[config.mk]
export PLATFORM = ihp-sg13g2
export DESIGN_NAME = wb_occf_sink
export DESIGN_NICKNAME = d
export VERILOG_FILES = /design/src/rtl/occf_pkg.sv /design/src/rtl/occf_sync_fifo.sv /design/src/rtl/wb_occf_sink.sv
export SDC_FILE = /design/constraint.sdc
export NUM_CORES = 1
export LEC_CHECK = 0
export ABC_AREA = 1
export BUFFER_PORTS_ARGS = -buffer_cell sg13g2_buf_4
export CAP_MARGIN = 20
export CORE_ASPECT_RATIO = 0.9
export CORE_UTILIZATION = 55
export DETAILED_ROUTE_END_ITERATION = 10
export HOLD_SLACK_MARGIN = 0.02
export PLACE_DENSITY = 0.76
export SETUP_SLACK_MARGIN = 0.02
export SKIP_CTS_REPAIR_TIMING = 1
export SLEW_MARGIN = 10
export SYNTH_ARGS = -nofsm -noshare
export SYNTH_HDL_FRONTEND = slang
export SYNTH_SLANG_ARGS = --single-unit
[constraint.sdc]
create_clock -name clk_i -period 3.75 [get_ports clk_i]
set_input_delay 0.1875 -clock clk_i [delete_from_list [all_inputs] [get_ports clk_i]]
set_output_delay 0.1875 -clock clk_i [all_outputs]
set_load 0.01 [all_outputs]
[src/rtl/occf_pkg.sv]
// Shared definitions for the OCCF stream sink: fabric address codes, default
// widths, sink FSM states, the beat record and a small sizing helper.
package occf_pkg;

    // Default fabric widths
    localparam int c_ADDR_WIDTH = 4;
    localparam int c_DATA_WIDTH = 128;
    localparam int c_SEL_WIDTH  = c_DATA_WIDTH / 8;

    // Fabric address codes carried on snk_adr_i
    localparam logic [c_ADDR_WIDTH-1:0] c_ADR_DATA   = 4'h0;
    localparam logic [c_ADDR_WIDTH-1:0] c_ADR_OOB    = 4'h1;
    localparam logic [c_ADDR_WIDTH-1:0] c_ADR_STATUS = 4'h2;
    localparam logic [c_ADDR_WIDTH-1:0] c_ADR_USER   = 4'h3;

    // Sink packet-framing states
    typedef enum logic [1:0] {
        ST_IDLE       = 2'd0,
        ST_WAIT_FIRST = 2'd1,
        ST_HOLD       = 2'd2
    } sink_state_t;

    // One beat as stored in the output FIFO (default widths)
    typedef struct packed {
        logic [c_ADDR_WIDTH-1:0] adr;
        logic [c_DATA_WIDTH-1:0] dat;
        logic [c_SEL_WIDTH-1:0]  sel;
        logic                    sof;
        logic                    eof;
    } occf_beat_t;

    // Occupancy counter width: one extra bit so "full" is representable
    function automatic int f_cnt_width(input int depth);
        return $clog2(depth) + 1;
    endfunction

endpackage

[src/rtl/occf_sync_fifo.sv]
// First-word-fall-through synchronous FIFO. The head entry is visible on
// dout_o whenever the FIFO is not empty. Push while full is ignored unless a
// pop happens in the same cycle, so simultaneous push/pop never loses data.
module occf_sync_fifo
    import occf_pkg::*;
#(
    parameter int g_DEPTH         = 8,
    parameter int g_WIDTH         = 8,
    parameter int g_WITH_INFERRED = 1
) (
    input  logic                                clk_i,
    input  logic                                rst_i,
    input  logic                                push_i,
    input  logic [g_WIDTH-1:0]                  din_i,
    input  logic                                pop_i,
    output logic [g_WIDTH-1:0]                  dout_o,
    output logic                                empty_o,
    output logic                                full_o,
    output logic [f_cnt_width(g_DEPTH)-1:0]     count_o
);

    localparam int c_PW = $clog2(g_DEPTH);
    localparam int c_CW = f_cnt_width(g_DEPTH);

    logic [c_PW-1:0] wr_ptr_reg;
    logic [c_PW-1:0] rd_ptr_reg;
    logic [c_CW-1:0] count_reg;
    logic            do_push;
    logic            do_pop;

    assign empty_o = (count_reg == '0);
    assign full_o  = (count_reg == c_CW'(g_DEPTH));
    assign count_o = count_reg;
    assign do_pop  = pop_i && !empty_o;
    assign do_push = push_i && (!full_o || do_pop);

    // Pointer and occupancy bookkeeping; pointers wrap naturally (power-of-2 depth)
    always_ff @(posedge clk_i or posedge rst_i) begin
        if (rst_i) begin
            wr_ptr_reg <= '0;
            rd_ptr_reg <= '0;
            count_reg  <= '0;
        end else begin
            if (do_push) wr_ptr_reg <= wr_ptr_reg + 1'b1;
            if (do_pop)  rd_ptr_reg <= rd_ptr_reg + 1'b1;
            if (do_push && !do_pop)      count_reg <= count_reg + 1'b1;
            else if (!do_push && do_pop) count_reg <= count_reg - 1'b1;
        end
    end

    generate
        if (g_WITH_INFERRED != 0) begin : g_inferred
            logic [g_WIDTH-1:0] mem [g_DEPTH];

            // Storage array written on push; head read combinationally for FWFT
            always_ff @(posedge clk_i) begin
                if (do_push) mem[wr_ptr_reg] <= din_i;
            end

            assign dout_o = mem[rd_ptr_reg];
        end else begin : g_primitive
            logic [g_WIDTH-1:0] slot_reg [g_DEPTH];

            // Register-file storage standing in for the vendor FIFO macro
            always_ff @(posedge clk_i or posedge rst_i) begin
                if (rst_i) begin
                    for (int i = 0; i < g_DEPTH; i++) slot_reg[i] <= '0;
                end else if (do_push) begin
                    slot_reg[wr_ptr_reg] <= din_i;
                end
            end

            assign dout_o = slot_reg[rd_ptr_reg];
        end
    endgenerate

endmodule

[src/rtl/wb_occf_sink.sv]
// Pipelined Wishbone stream sink. Beats are framed into packets by cyc; the
// newest beat waits in a one-entry hold register so that its eof flag can be
// decided (next beat arrives -> eof=0, cyc drops -> eof=1) before it enters
// the output FIFO.
module wb_occf_sink
    import occf_pkg::*;
#(
    parameter int g_ADDR_WIDTH         = c_ADDR_WIDTH,
    parameter int g_DATA_WIDTH         = c_DATA_WIDTH,
    parameter int g_FIFO_DEPTH         = 8,
    parameter int g_WITH_FIFO_INFERRED = 1
) (
    input  logic                      clk_i,
    input  logic                      rst_n_i,
    input  logic [g_DATA_WIDTH-1:0]   snk_dat_i,
    input  logic [g_ADDR_WIDTH-1:0]   snk_adr_i,
    input  logic [g_DATA_WIDTH/8-1:0] snk_sel_i,
    input  logic                      snk_cyc_i,
    input  logic                      snk_stb_i,
    input  logic                      snk_we_i,
    output logic                      snk_stall_o,
    output logic                      snk_ack_o,
    output logic                      snk_err_o,
    output logic                      snk_rty_o,
    output logic [g_ADDR_WIDTH-1:0]   addr_o,
    output logic [g_DATA_WIDTH-1:0]   data_o,
    output logic [g_DATA_WIDTH/8-1:0] bytesel_o,
    output logic                      dvalid_o,
    output logic                      sof_o,
    output logic                      eof_o,
    input  logic                      dreq_i
);

    localparam int c_SEL_W     = g_DATA_WIDTH / 8;
    localparam int c_REC_W     = g_ADDR_WIDTH + g_DATA_WIDTH + c_SEL_W + 2;
    localparam int c_CNT_W     = f_cnt_width(g_FIFO_DEPTH);
    localparam int c_SEL_LSB   = 2;
    localparam int c_DAT_LSB   = c_SEL_LSB + c_SEL_W;
    localparam int c_ADR_LSB   = c_DAT_LSB + g_DATA_WIDTH;
    // Two slots kept free: one for the hold register flush, one in-flight beat
    localparam logic [c_CNT_W-1:0] c_STALL_LVL = c_CNT_W'(g_FIFO_DEPTH - 2);

    sink_state_t               state_reg;
    logic [g_ADDR_WIDTH-1:0]   hold_adr_reg;
    logic [g_DATA_WIDTH-1:0]   hold_dat_reg;
    logic [c_SEL_W-1:0]        hold_sel_reg;
    logic                      hold_sof_reg;
    logic                      stall_reg;
    logic                      ack_reg;
    logic                      err_reg;

    logic                      accept;
    logic                      beat_req;
    logic                      push;
    logic                      push_eof;
    logic                      pop;
    logic                      overflow;
    logic                      push_ok;
    logic [c_CNT_W-1:0]        cnt_next;
    logic [c_REC_W-1:0]        fifo_din;
    logic [c_REC_W-1:0]        fifo_dout;
    logic [c_REC_W-1:0]        head;
    logic                      fifo_empty;
    logic                      fifo_full;
    logic [c_CNT_W-1:0]        fifo_count;

    // Any strobe while not stalled is answered; only writes carry payload
    assign beat_req = snk_cyc_i && snk_stb_i && !stall_reg;
    assign accept   = beat_req && snk_we_i;

    // Held beat leaves when displaced by a new beat or when the cycle ends
    assign push     = (state_reg == ST_HOLD) && (accept || !snk_cyc_i);
    assign push_eof = !snk_cyc_i;
    assign fifo_din = {hold_adr_reg, hold_dat_reg, hold_sel_reg, hold_sof_reg, push_eof};

    assign pop      = dvalid_o;
    assign overflow = push && fifo_full && !pop;
    assign push_ok  = push && !overflow;

    // Occupancy after the coming edge, used to register the stall flag
    always_comb begin
        cnt_next = fifo_count;
        if (push_ok && !pop)      cnt_next = fifo_count + 1'b1;
        else if (!push_ok && pop) cnt_next = fifo_count - 1'b1;
    end

    occf_sync_fifo #(
        .g_DEPTH         (g_FIFO_DEPTH),
        .g_WIDTH         (c_REC_W),
        .g_WITH_INFERRED (g_WITH_FIFO_INFERRED)
    ) u_fifo (
        .clk_i   (clk_i),
        .rst_i   (rst_n_i),
        .push_i  (push),
        .din_i   (fifo_din),
        .pop_i   (pop),
        .dout_o  (fifo_dout),
        .empty_o (fifo_empty),
        .full_o  (fifo_full),
        .count_o (fifo_count)
    );

    // Packet framing FSM plus registered Wishbone responses
    always_ff @(posedge clk_i or posedge rst_n_i) begin
        if (rst_n_i) begin
            state_reg <= ST_IDLE;
            stall_reg <= 1'b1;
            ack_reg   <= 1'b0;
            err_reg   <= 1'b0;
        end else begin
            stall_reg <= (cnt_next >= c_STALL_LVL);
            ack_reg   <= beat_req && !overflow;
            err_reg   <= overflow;
            case (state_reg)
                ST_IDLE: begin
                    // A beat arriving together with the rising cyc opens the packet
                    if (accept)         state_reg <= ST_HOLD;
                    else if (snk_cyc_i) state_reg <= ST_WAIT_FIRST;
                end
                ST_WAIT_FIRST: begin
                    if (!snk_cyc_i)     state_reg <= ST_IDLE;
                    else if (accept)    state_reg <= ST_HOLD;
                end
                ST_HOLD: begin
                    if (!snk_cyc_i)     state_reg <= ST_IDLE;
                end
                default:                state_reg <= ST_IDLE;
            endcase
        end
    end

    // Hold register captures each accepted beat; first beat of a packet gets sof
    always_ff @(posedge clk_i or posedge rst_n_i) begin
        if (rst_n_i) begin
            hold_adr_reg <= '0;
            hold_dat_reg <= '0;
            hold_sel_reg <= '0;
            hold_sof_reg <= 1'b0;
        end else if (accept) begin
            hold_adr_reg <= snk_adr_i;
            hold_dat_reg <= snk_dat_i;
            hold_sel_reg <= snk_sel_i;
            hold_sof_reg <= (state_reg != ST_HOLD);
        end
    end

    assign head        = fifo_empty ? '0 : fifo_dout;
    assign dvalid_o    = !fifo_empty && dreq_i;
    assign addr_o      = head[c_ADR_LSB +: g_ADDR_WIDTH];
    assign data_o      = head[c_DAT_LSB +: g_DATA_WIDTH];
    assign bytesel_o   = head[c_SEL_LSB +: c_SEL_W];
    assign sof_o       = head[1];
    assign eof_o       = head[0];

    assign snk_stall_o = stall_reg;
    assign snk_ack_o   = ack_reg;
    assign snk_err_o   = err_reg;
    assign snk_rty_o   = 1'b0;

endmodule
==> results.md, run 1 <==
- Status: finished, violations left
- Failing checks: fanout limit
- Final ANT Viol Nets: 0
- DR vias: 51,638
- Drt pass-1 iters: 5
- Metal3 Wirelength: between 100,000 and 150,000 um
- Final slew viol count: 0
- Row cnt: roughly 110
- Flops & latches, synth: 1,364
- RSZ-0062 raised after global routing: no
- Clock power share: about a quarter
- Cell Int Power: 38,790 uW
- Port buffer count: about 310
- Post-Route Setup TNS: 0 ns
- GPL Wtd Cong: slightly below 0.5
- Core outline area: roughly 210,000 um^2
- Buf+Inv Stages, Crit Path: 10
- Syn Area/Cell: 17.48 um^2
- Post-Place Setup Slack: 1.110 ns
- Worst clock skew: around 0.017 ns
- Dpl hpwl: approximately 180,000 um
- GRT overflow: 0
- Worst-path fanout max: 8
- Hold Path Sink: u_fifo.g_inferred.mem[5][59]$_DFFE_PP_
- Die Area: 243,400 um^2
- Initial antenna violation count: 1
- Die height: between 400 and 500 um
- R2r startpoint: state_reg[1]$_DFFE_PP0P_
- H-tree depth: 5
- Critical path data arrival time: about 2.6 ns
- CP required: about 3.6 ns
- Cells after synthesis: approximately 6,600
- CP most frequent cell: buf_1
- Largest register FFs: ~1,200
- Root buffer cell: buf_16
- WL Metal4: a little under 8000 um
- CP Class: flop to output port
- Max stage delay cell, worst path: buf_1
- CTS buffer count: 220
- Cells on worst reg2reg path: 10
- Metal2 wire length: 124,500 um
- Via density: just under 6
- Min Tclk post-route: around 2.8 ns
- Reg2reg setup slack: ~1.2 ns
- Comb power frac: between 20% and 30%
- Critical Path Sink Type: output port
- Critical Path, Cell by Cell: inv_1 -> buf_1 -> buf_1 -> buf_1 -> buf_1 -> buf_1 -> buf_1 -> buf_1 -> buf_1 -> nand3_1 -> nand3_1 -> and3_1 -> buf_4
- Die W: ~520 um
- Total power: about 52,000 uW
- Routed WL: 235,200 um
- Well Taps: 0
- Reg2reg end: u_fifo.g_inferred.mem[2][98]$_DFFE_PP_
- Switching share of power: approximately 25%
- Clock Tree Buf Depth: 4
- Fill cell count: 9,796
- GRT Total Usage: approximately 12%
- WHS: ~0.28 ns
- Ys Warns: 1
- Switching pwr: 13,070 uW
- Worst slew pin tran: 0.8240 ns
- Max_slew headroom: around two thirds
- Share of cells above drive strength 1: 6.540%
- Final WS setup: 0.9684 ns
- Pwr dens: roughly 370 nW/um^2
- Routed WL per cell: 26.38 um
- Leakage: ~5.1 uW
- Vias in the first global route: 51,732
- Final hold vios: 0
- Min-delay src: u_fifo.g_inferred.mem[5][59]$_DFFE_PP_
- Seq/Total Area, Yosys: between 50% and 60%
- Worst setup path startpoint: u_fifo.rd_ptr_reg[1]$_DFFE_PP0P_
- Layout area overhead: 21.45%
- Initial DRC count: roughly 2,900
- Maximum vdd drop: 14.02 mV
- CTS tree: built
- Sequential share of power: roughly half
- Starting Density: 55.58%
- Clock Latency Late Sink: 0.43 ns
- Largest net degree at the start of global routing: 17
- CP max stage delay: ~0.2 ns
- Worst setup SP type: flop
- Reg clk slew, reported paths: ~0.03 ns
- Total of max-cap violations: 0
- Nets: slightly above 9,000
- Largest delay contributor family on the critical path: buffers and inverters
- Clock sink count: roughly 1,400
- Unique masters post-synth: 28
- Antenna cell count: 0
- First-pass GRT wire length: 358,700 um
- # setup viols final: 0
- Max-fanout violation count: 1
- Fmax: 0.3595 GHz
- Period utilisation layout: 74.18%
- Syn Std Cell Area: roughly 120,000 um^2
- DRC: 0
- Num ports: around 300
- Hold depth: 2
- Hold WC Path Type: flop to flop
-- Yosys cell counts --
cell type  count  share of area (%)
buf_16         9               0.35
nor3_1         2              0.016
a21oi_1      115               0.90
xor2_1         2              0.025
nand2b_1     599                4.7
buf_8        235                4.8
xnor2_1        5              0.063
o21ai_1     1353                 11
nor2_2         2              0.019
nand2_1     1481                9.3
buf_4         39               0.49
tiehi          1             0.0063
inv_1        164               0.77
nand3_1      607                4.8
nor2b_1        7              0.055
tielo          1             0.0063
buf_1        262                1.6
inv_2          2              0.013
a221oi_1       1              0.013
dfrbpq_1    1364                 58
nand2_2        4              0.038
nor2b_2        1              0.011
and3_1       150                1.6
nor2_1         9              0.057
a22oi_1      188                1.8
buf_2          6              0.047
nor3_2         1              0.014
nand4_1        1             0.0094
-- worst max-delay path by stage --
stage | to | slack, ns | cells after the start
finish | data_o[75] | 0.97 | 13
global route | data_o[79] | 0.63 | 13
CTS | data_o[75] | 0.86 | 13
detailed placement | u_fifo.g_inferred.mem[2][96]$_DFFE_PP_ | 1.11 | 14
global placement | u_fifo.g_inferred.mem[2][94]$_DFFE_PP_ | 1.20 | 13
floorplan | hold_adr_reg[0]$_DFFE_PP0P_ | 0.56 | 1
-- stage by stage --
step	util [%]	cells	instance area, um^2
2_1_floorplan	-	7810	124200
3_3_place_gp	61.25	8529	127300
3_5_place_dp	61.25	8529	127300
4_1_cts	66.29	8761	137800
5_1_grt	67.50	8915	140300
6_report	67.50	8915	140300
-- metal layers --
layer | GRT usage (%) | share of wire [%]
Metal3 | 19.40 | 44
Metal5 | 0 | 0.014
Metal4 | 0.1308 | 3.3
Metal2 | 29.32 | 53
-- worst register-to-register path: stages (launching register included) --
cell and delay (ns):
dfrbpq_1 0.20, nor2b_1 0.22, nand3_1 0.39, inv_2 0.09
nand4_1 0.67, buf_2 0.28, buf_1 0.18, buf_2 0.15
buf_1 0.16, nand2_1 0.07, o21ai_1 0.05
-- kinds of logic (layout without fill, tap and decap cells) --
family,Yosys count,count (layout),synth area share [%]
DFF,1364,1364,57.84
buffers and inverters,717,1822,8.119
and+or+nand+nor,2864,2864,20.64
other,2,1201,0.01256
AOI/OAI and AO/OA,1657,1657,13.30
xor gates and xnor gates,7,7,0.08794
-- power groups by stage --
stage,clock network (uW),logic [uW],registers [uW]
detailed placement,0,12300,26100
global route,14000,14000,26200
finish,13400,12500,25900
CTS,13400,12400,25900
floorplan,0,7560,25700
global placement,0,12100,26000
-- placed cells by master (no fill, tap or decap) --
master and instances:
buf_1 929, nand2b_1 599, nand3_1 607, nor3_2 1, nand2_2 4, nor2_1 9, nor2b_1 7, a21oi_1 115
xor2_1 2, nor2_2 2, nor2b_2 1, dlygate4sd3_1 154, buf_4 312, a22oi_1 188, tiehi 1200, buf_8 1
inv_2 2, buf_16 231, inv_1 164, nand4_1 1, a221oi_1 1, buf_2 28, nand2_1 1481, tielo 1
and3_1 150, inv_4 1, o21ai_1 1353, dfrbpq_1 1364, xnor2_1 5, nor3_1 2
-- final cells by class --
type	instances	area [um^2]	share of cell area [%]
tie cells	1201	8716	6.212
multi-input cells	4528	39330	28.03
flip-flops and latches	1364	66820	47.62
repair buffers	1424	14060	10.02
inverters	166	907.2	0.6465
clock inverters	1	10.89	0.007758
clock buffers	231	10480	7.467
Note: power is estimated with default switching activity, not from simulation.
==> inputs of run 2 (changes only) <==
--- a/config.mk
+++ b/config.mk
@@ -5,14 +5,14 @@
 export SDC_FILE = /design/constraint.sdc
 export NUM_CORES = 1
 export LEC_CHECK = 0
-export ABC_AREA = 1
+export ABC_AREA = 0
 export BUFFER_PORTS_ARGS = -buffer_cell sg13g2_buf_4
 export CAP_MARGIN = 20
 export CORE_ASPECT_RATIO = 0.9
 export CORE_UTILIZATION = 55
 export DETAILED_ROUTE_END_ITERATION = 10
 export HOLD_SLACK_MARGIN = 0.02
-export PLACE_DENSITY = 0.76
+export PLACE_DENSITY = 0.79
 export SETUP_SLACK_MARGIN = 0.02
 export SKIP_CTS_REPAIR_TIMING = 1
 export SLEW_MARGIN = 10
==> constraint.sdc (replaced) <==
create_clock -name clk_i -period 2.35 [get_ports clk_i]
set_input_delay 0.1175 -clock clk_i [delete_from_list [all_inputs] [get_ports clk_i]]
set_output_delay 0.1175 -clock clk_i [all_outputs]
set_load 0.01 [all_outputs]
==> run 2 against run 1 <==
The run still ends with fanout limit unresolved. Area after synthesis is 0.48% lower. Sequential share of layout area grew 0.52 points. Worst hold slack worse by 0.11 ns. Design area is 1.1% lower. Worst setup slack worse by 0.77 ns. Power rose by 51%. Combinational power grew 38%. Sequential power is 53% higher. Critical path depth decreased by 6. Critical endpoint is now data_o[78]. Highest routed layer is now Metal4.
==> results.md, run 2 <==
- Status: finished, violations left
- Failing checks: fanout limit
- Clock Latency Late Sink: 0.42 ns (about the same)
- Comb power frac: 22.1% (-2.1 points)
- DR vias: 35,298 (-32%)
- Port buffer count: 307 (unchanged)
- Post-Layout Inst Area: 138,800 um^2 (-1.1%)
- Final slew viol count: 0 (unchanged)
- Die W: 517.0 um (-0.23%)
- Flops & latches, synth: 1,364 (unchanged)
- Via density: 5.793 (about the same)
- Period utilisation layout: between 90% and 100%
- CTS tree: built
- RSZ-0062 raised after global routing: no
- Reg area: 66,820 um^2 (unchanged)
- Syn Area/Cell: 28.85 um^2 (+65%)
- Yosys top cell by area: dfrbpq_1
- Most frequent cells in the layout: dfrbpq_1 (1,364), mux2_1 (1,352), tiehi (1,200)
- Drt pass-1 iters: 4 (-1)
- First-pass GRT wire length: 299,600 um (-16%)
- Die height: 468.8 um (-0.22%)
- Min Tclk post-route: between 2 and 2.5 ns
- Hold WC Path Type: primary input to async pin
- Initial DRC count: 1,310 (-54%)
- Clock Tree Buf Depth: 4 (unchanged)
- GPL Wtd Cong: 0.4891 (-1.4%)
- Pwr dens: 562.5 nW/um^2 (+52%)
- Share of cells above drive strength 1: 10.97% (+4.4 points)
- Maximum vdd drop: 25.42 mV (+81%)
- DRC: 0 (unchanged)
- CTS buffer count: 220 (unchanged)
- Worst-path fanout max: 8 (unchanged)
- Fmax: around 0.46 GHz
- Leakage: 5.460 uW (+6.1%)
- Cell Int Power: 62,540 uW (+61%)
- Well Taps: 0 (unchanged)
- Seq/Total Area, Yosys: 58.11% (+0.28 points)
- Area of the multi-input gates: 40,390 um^2 (+2.7%)
- Sequential share of power: 50.6% (+0.6 points)
- CP required: 2.23 ns (-1.33 ns)
- Critical Path Sink Type: output port
- Worst clock skew: 0.01310 ns (-0.003941 ns)
- # setup viols final: 0 (unchanged)
- Ys flop type: dfrbpq_1
- Switching share of power: 19.89% (-5.3 points)
- Commonest non-fill, non-tap cell in the layout: dfrbpq_1
- Max_slew headroom: 82.51% (+15 points)
- Largest net degree at the start of global routing: 17 (unchanged)
- Reg clk slew, reported paths: 0.02 ns (about the same)
- Nets: 6,236 (-31%)
- Root buffer cell: buf_16
- Switching pwr: 15,530 uW (+19%)
- Ys Warns: 1 (unchanged)
- Routed WL per cell: 32.75 um (+24%)
- Max-fanout violation count: 1 (unchanged)
- Layout area overhead: 20.71%
- Dpl hpwl: 146,700 um (-17%)
- Yosys top cell area share: 58.11% (+0.28 points)
- Fill cell count: 8,542 (-13%)
- Row cnt: 114 (unchanged)
- Initial antenna violation count: 1 (unchanged)
- DP Area: 125,800 um^2 (-1.2%)
- Unique masters post-synth: 31 (+11%)
- Syn Std Cell Area: 115,000 um^2 (-0.48%)
- Critical path data arrival time: 2.04 ns (-0.55 ns)
- Cells after synthesis: 3,985 (-40%)
- Post-synth top cells: dfrbpq_1 (1,364), mux2_1 (1,352), mux4_1 (300)
- Largest register FFs: 1,200 (unchanged)
- Most frequent cell after synthesis: dfrbpq_1
- Worst setup SP type: flop
- H-tree depth: 5 (unchanged)
- Routed WL: 199,600 um (-15%)
- Vias in the first global route: 39,283 (-24%)
- Worst slew pin tran: 0.4385 ns (-0.3855 ns)
- Num ports: 309 (unchanged)
- Final ANT Viol Nets: 0 (unchanged)
- Top cells by area, synth: dfrbpq_1 (58%), mux2_1 (21%), mux4_1 (9.9%)
- CP Class: flop to output port
- Core outline area: 207,500 um^2 (-0.20%)
- Total of max-cap violations: 0 (unchanged)
- Final hold vios: 0 (unchanged)
- Clock power share: 27.3% (+1.5 points)
- GRT Total Usage: 10.35% (-1.7 points)
- Starting Density: 55.42% (-0.16 points)
- Clock sink count: 1,364 (unchanged)
- Die Area: 242,300 um^2 (-0.45%)
- GRT overflow: 0 (unchanged)
- Post-Route Setup TNS: 0 ns (unchanged)
-- run 2: worst max-delay path: stages (launching register included) --
cell and delay (ns):
dfrbpq_1 0.34, buf_2 0.22, buf_1 0.26, buf_1 0.28, mux4_1 0.16, nand2_1 0.07, a21oi_1 0.13, buf_4 0.14
-- run 2: logic make-up (layout without fill, tap and decap cells) --
family          count (synthesis)  after routing  synth area share [%]
flops                        1364           1364                 58.11
buf+inv                       458           1366                 6.744
mux                          1652           1652                 31.28
compound gates                160            160                 1.283
simple gates                  340            340                 2.458
other cells                     2           1202               0.01262
xor+xnor                        9              9                0.1136
-- run 2: power groups by stage --
stage / Clock, uW / Combinational (uW) / Sequential [uW]
4_1_cts: 21400 / 17200 / 39600
2_1_floorplan: 0 / 12900 / 38900
6_report: 21300 / 17200 / 39500
3_3_place_gp: 0 / 16800 / 39600
5_1_grt: 22200 / 18400 / 39900
3_5_place_dp: 0 / 17000 / 39800
-- run 2: worst paths after layout --
check	slack (ns)	endpoint	cells after the start	from
max	0.19	data_o[78]	7	u_fifo.rd_ptr_reg[1]$_DFFE_PP0P_
min	0.18	hold_dat_reg[14]$_DFFE_PP0P_	3	rst_n_i
max reg2reg	0.36	u_fifo.g_inferred.mem[3][141]$_DFFE_PP_	8	snk_stall_o$_DFF_PP1_
min reg2reg	0.31	hold_dat_reg[119]$_DFFE_PP0P_	1	hold_dat_reg[119]$_DFFE_PP0P_
max in group asynchronous	1.60	hold_dat_reg[63]$_DFFE_PP0P_	5	rst_n_i
min in group clk_i	0.22	u_fifo.count_o[3]$_DFFE_PP0P_	5	snk_we_i
-- run 2: metrics by stage --
| step | power (uW) | utilization (%) | hold WS (ns) | std cells | setup slack, ns |
|---|---|---|---|---|---|
| after CTS | 78180 | 65.69 | -0.2273 | 5938 | 0.02114 |
| after global routing | 80550 | 66.90 | 0.1088 | 6092 | 0.02029 |
| after global placement | 56470 | 60.64 | 0.3030 | 5706 | 0.2067 |
| after floorplan | 51880 | - | 0.2071 | 5184 | 0.6036 |
| final | 78080 | 66.90 | 0.1772 | 6093 | 0.1943 |
| after detailed placement | 56850 | 60.64 | 0.3080 | 5706 | 0.1820 |
-- run 2: metal layers --
metal   vias to the layer above  global-route usage [%]  wire (um)
Metal3                      236                   17.42      90560
Metal2                    16243                   24.45     107400
Metal5                        -                       0          0
Metal4                        0                 0.04553       1599
Metal1                    18819                       -          -
-- run 2: layout make-up --
class                   count  share of cell area, %
inverters                   8                0.03268
flip-flops and latches   1364                  48.14
tie cells                1201                  6.280
multi-input cells        2161                  29.10
diodes                      1               0.003922
repair buffers           1126                  8.884
clock inverters             1               0.007843
clock buffers             231                  7.549
==> inputs of run 3 (changes only) <==
--- a/config.mk
+++ b/config.mk
@@ -12,6 +12,7 @@
 export CORE_UTILIZATION = 55
 export DETAILED_ROUTE_END_ITERATION = 10
 export HOLD_SLACK_MARGIN = 0.02
+export MAX_ROUTING_LAYER = Metal4
 export PLACE_DENSITY = 0.79
 export SETUP_SLACK_MARGIN = 0.02
 export SKIP_CTS_REPAIR_TIMING = 1
==> run 3 against run 2 <==
First-iteration DRC count is 0.61% lower. Die area stayed put. Global-route usage is 3.9 points higher. Final cell count stayed put. Worst hold slack better by 0.0033 ns. The flow still finishes with violations (fanout limit). Critical path depth stayed put. Clock skew is 0.00056 ns higher. Sequential power hardly changed. Maximum frequency hardly changed.
==> results.md, run 3 (synthesis results as in run 2) <==
- Final hold vios: 0 (unchanged)
- Starting Density: 55.42% (unchanged)
- Worst clock skew: 0.01366 ns (+0.0005603 ns)
- Worst slew pin tran: 0.4318 ns (-0.006621 ns)
- Status: finished, violations left
- Final ANT Viol Nets: 0 (unchanged)
- GRT Total Usage: 14.22% (+3.9 points)
- Clock sink count: 1,364 (unchanged)
- Routed WL: 199,500 um (about the same)
- Pwr dens: 562.6 nW/um^2 (about the same)
- Comb power frac: 22.1% (about the same)
- Dpl hpwl: 146,700 um (unchanged)
- Via density: 5.790 (about the same)
- Reg clk slew, reported paths: 0.02 ns (about the same)
- Die Area: 242,300 um^2 (unchanged)
- Layout Cells excl Fill: 6,093 (unchanged)
- Die height: 468.8 um (unchanged)
- Die W: 517.0 um (unchanged)
- GRT overflow: 0 (unchanged)
- Reg2reg setup slack: 0.32 ns (-0.04 ns)
- CP required: 2.23 ns (about the same)
- Port buffer count: 307 (unchanged)
- Nets: 6,236 (unchanged)
- Initial DRC count: 1,302 (-0.61%)
- CTS tree: built
- Vias in the first global route: 39,448 (+0.42%)
- RSZ-0062 raised after global routing: yes
- Worst setup SP type: flop
- Worst setup path startpoint: u_fifo.rd_ptr_reg[1]$_DFFE_PP0P_
- Critical Path Sink Type: output port
- H-tree depth: 5 (unchanged)
- Max-fanout violation count: 1 (unchanged)
- Cell Int Power: 62,540 uW (about the same)
- Clock Latency Late Sink: 0.42 ns (about the same)
- Drt pass-1 iters: 5 (+1)
- GPL Wtd Cong: 0.6059 (+24%)
- Reg2reg end: u_fifo.g_inferred.mem[3][141]$_DFFE_PP_
- CTS buffer count: 220 (unchanged)
- Root buffer cell: buf_16
- Commonest non-fill, non-tap cell in the layout: dfrbpq_1
- Largest register FFs: 1,200 (unchanged)
- First-pass GRT wire length: 300,500 um (+0.30%)
- Switching pwr: 15,550 uW (about the same)
- CP Class: flop to output port
- End point of the critical path: data_o[78]
- Leakage: 5.460 uW (about the same)
- Switching share of power: 19.91% (about the same)
- Fmax: 0.4639 GHz (about the same)
- Initial antenna violation count: 1 (unchanged)
- Routed WL per cell: 32.74 um (about the same)
- Maximum vdd drop: 25.18 mV (-0.94%)
- Cells on worst reg2reg path: 8 (unchanged)
- Layout area overhead: 20.72% (about the same)
- Share of cells above drive strength 1: 10.98% (+0.016 points)
- R2r startpoint: snk_stall_o$_DFF_PP1_
- Final slew viol count: 0 (unchanged)
- Row cnt: 114 (unchanged)
- DRC: 0 (unchanged)
- WL Metal4: 1538 um (-3.8%)
- Metal2 wire length: 107,500 um (+0.14%)
- Total of max-cap violations: 0 (unchanged)
- Total power: 78,090 uW (about the same)
- Clock Tree Buf Depth: 4 (unchanged)
- Sequential share of power: 50.6% (about the same)
- Min Tclk post-route: 2.156 ns (-0.00001800 ns)
- Worst-path fanout max: 8 (unchanged)
- Cells after DPL: 5,706 (unchanged)
- Fill cell count: 8,543 (+0.012%)
- Num ports: 309 (unchanged)
- Critical path data arrival time: 2.04 ns (about the same)
- Post-Route Setup TNS: 0 ns (unchanged)
- Core outline area: 207,500 um^2 (unchanged)
- Period utilisation layout: 91.73% (about the same)
- Max_slew headroom: 82.78% (+0.26 points)
- Failing checks: fanout limit
- Metal3 Wirelength: 90,430 um (-0.15%)
- # setup viols final: 0 (unchanged)
- Largest net degree at the start of global routing: 17 (unchanged)
- Most frequent cells in the layout: dfrbpq_1 (1,364), mux2_1 (1,352), tiehi (1,200)
- Clock power share: 27.3% (about the same)
- DR vias: 35,281 (-0.048%)
- Well Taps: 0 (unchanged)
- Hold WC Path Type: primary input to async pin
run 3: worst max-delay path, stage by stage (launching register included):
cell and delay, ns:
dfrbpq_1 0.35, buf_2 0.22, buf_1 0.26, buf_1 0.28, mux4_1 0.16, nand2_1 0.07
a21oi_1 0.14, buf_4 0.14
run 3: layer usage:
metal / up-vias / part of all wire, % / GRT usage, %
Metal3: 243 / 45 / 17.41
Metal4: 0 / 0.77 / 0.03204
Metal2: 16222 / 54 / 24.51
Metal1: 18816 / - / -
Metal5: - / 0 / -
run 3: final cells by class:
class	count	area (um^2)	area share (%)
tie cells	1201	8716	6.280
flip-flops and latches	1364	66820	48.14
inverters	8	45.36	0.03268
repair buffers	1126	12330	8.885
clock inverters	1	10.89	0.007843
diodes	1	5.443	0.003922
multi-input cells	2161	40390	29.10
clock buffers	231	10480	7.549
run 3: worst min-delay path by stage:
stage / startpoint / end / slack (ns) / cells past startpoint
finish: rst_n_i / hold_dat_reg[14]$_DFFE_PP0P_ / 0.18 / 3
floorplan: snk_stb_i / snk_ack_o$_DFF_PP0_ / 0.21 / 2
detailed placement: hold_dat_reg[11]$_DFFE_PP0P_ / hold_dat_reg[11]$_DFFE_PP0P_ / 0.31 / 1
global route: rst_n_i / hold_dat_reg[14]$_DFFE_PP0P_ / 0.11 / 3
global placement: hold_dat_reg[80]$_DFFE_PP0P_ / u_fifo.g_inferred.mem[7][98]$_DFFE_PP_ / 0.30 / 1
CTS: snk_dat_i[98] / hold_dat_reg[98]$_DFFE_PP0P_ / -0.23 / 2
run 3: per-stage QoR:
step	hold slack [ns]	setup slack [ns]	instance area [um^2]	util [%]
floorplan	0.2071	0.6036	123700	-
global placement	0.3030	0.2067	125800	60.64
detailed placement	0.3080	0.1820	125800	60.64
CTS	-0.2273	0.02114	136300	65.69
global route	0.1088	0.01980	138800	66.90
finish	0.1805	0.1943	138800	66.91
run 3: power groups by stage:
stage / registers (uW) / clock network (uW) / logic (uW)
floorplan: 38900 / 0 / 12900
global placement: 39600 / 0 / 16800
global route: 39900 / 22200 / 18400
finish: 39500 / 21300 / 17300
CTS: 39600 / 21400 / 17200
detailed placement: 39800 / 0 / 17000
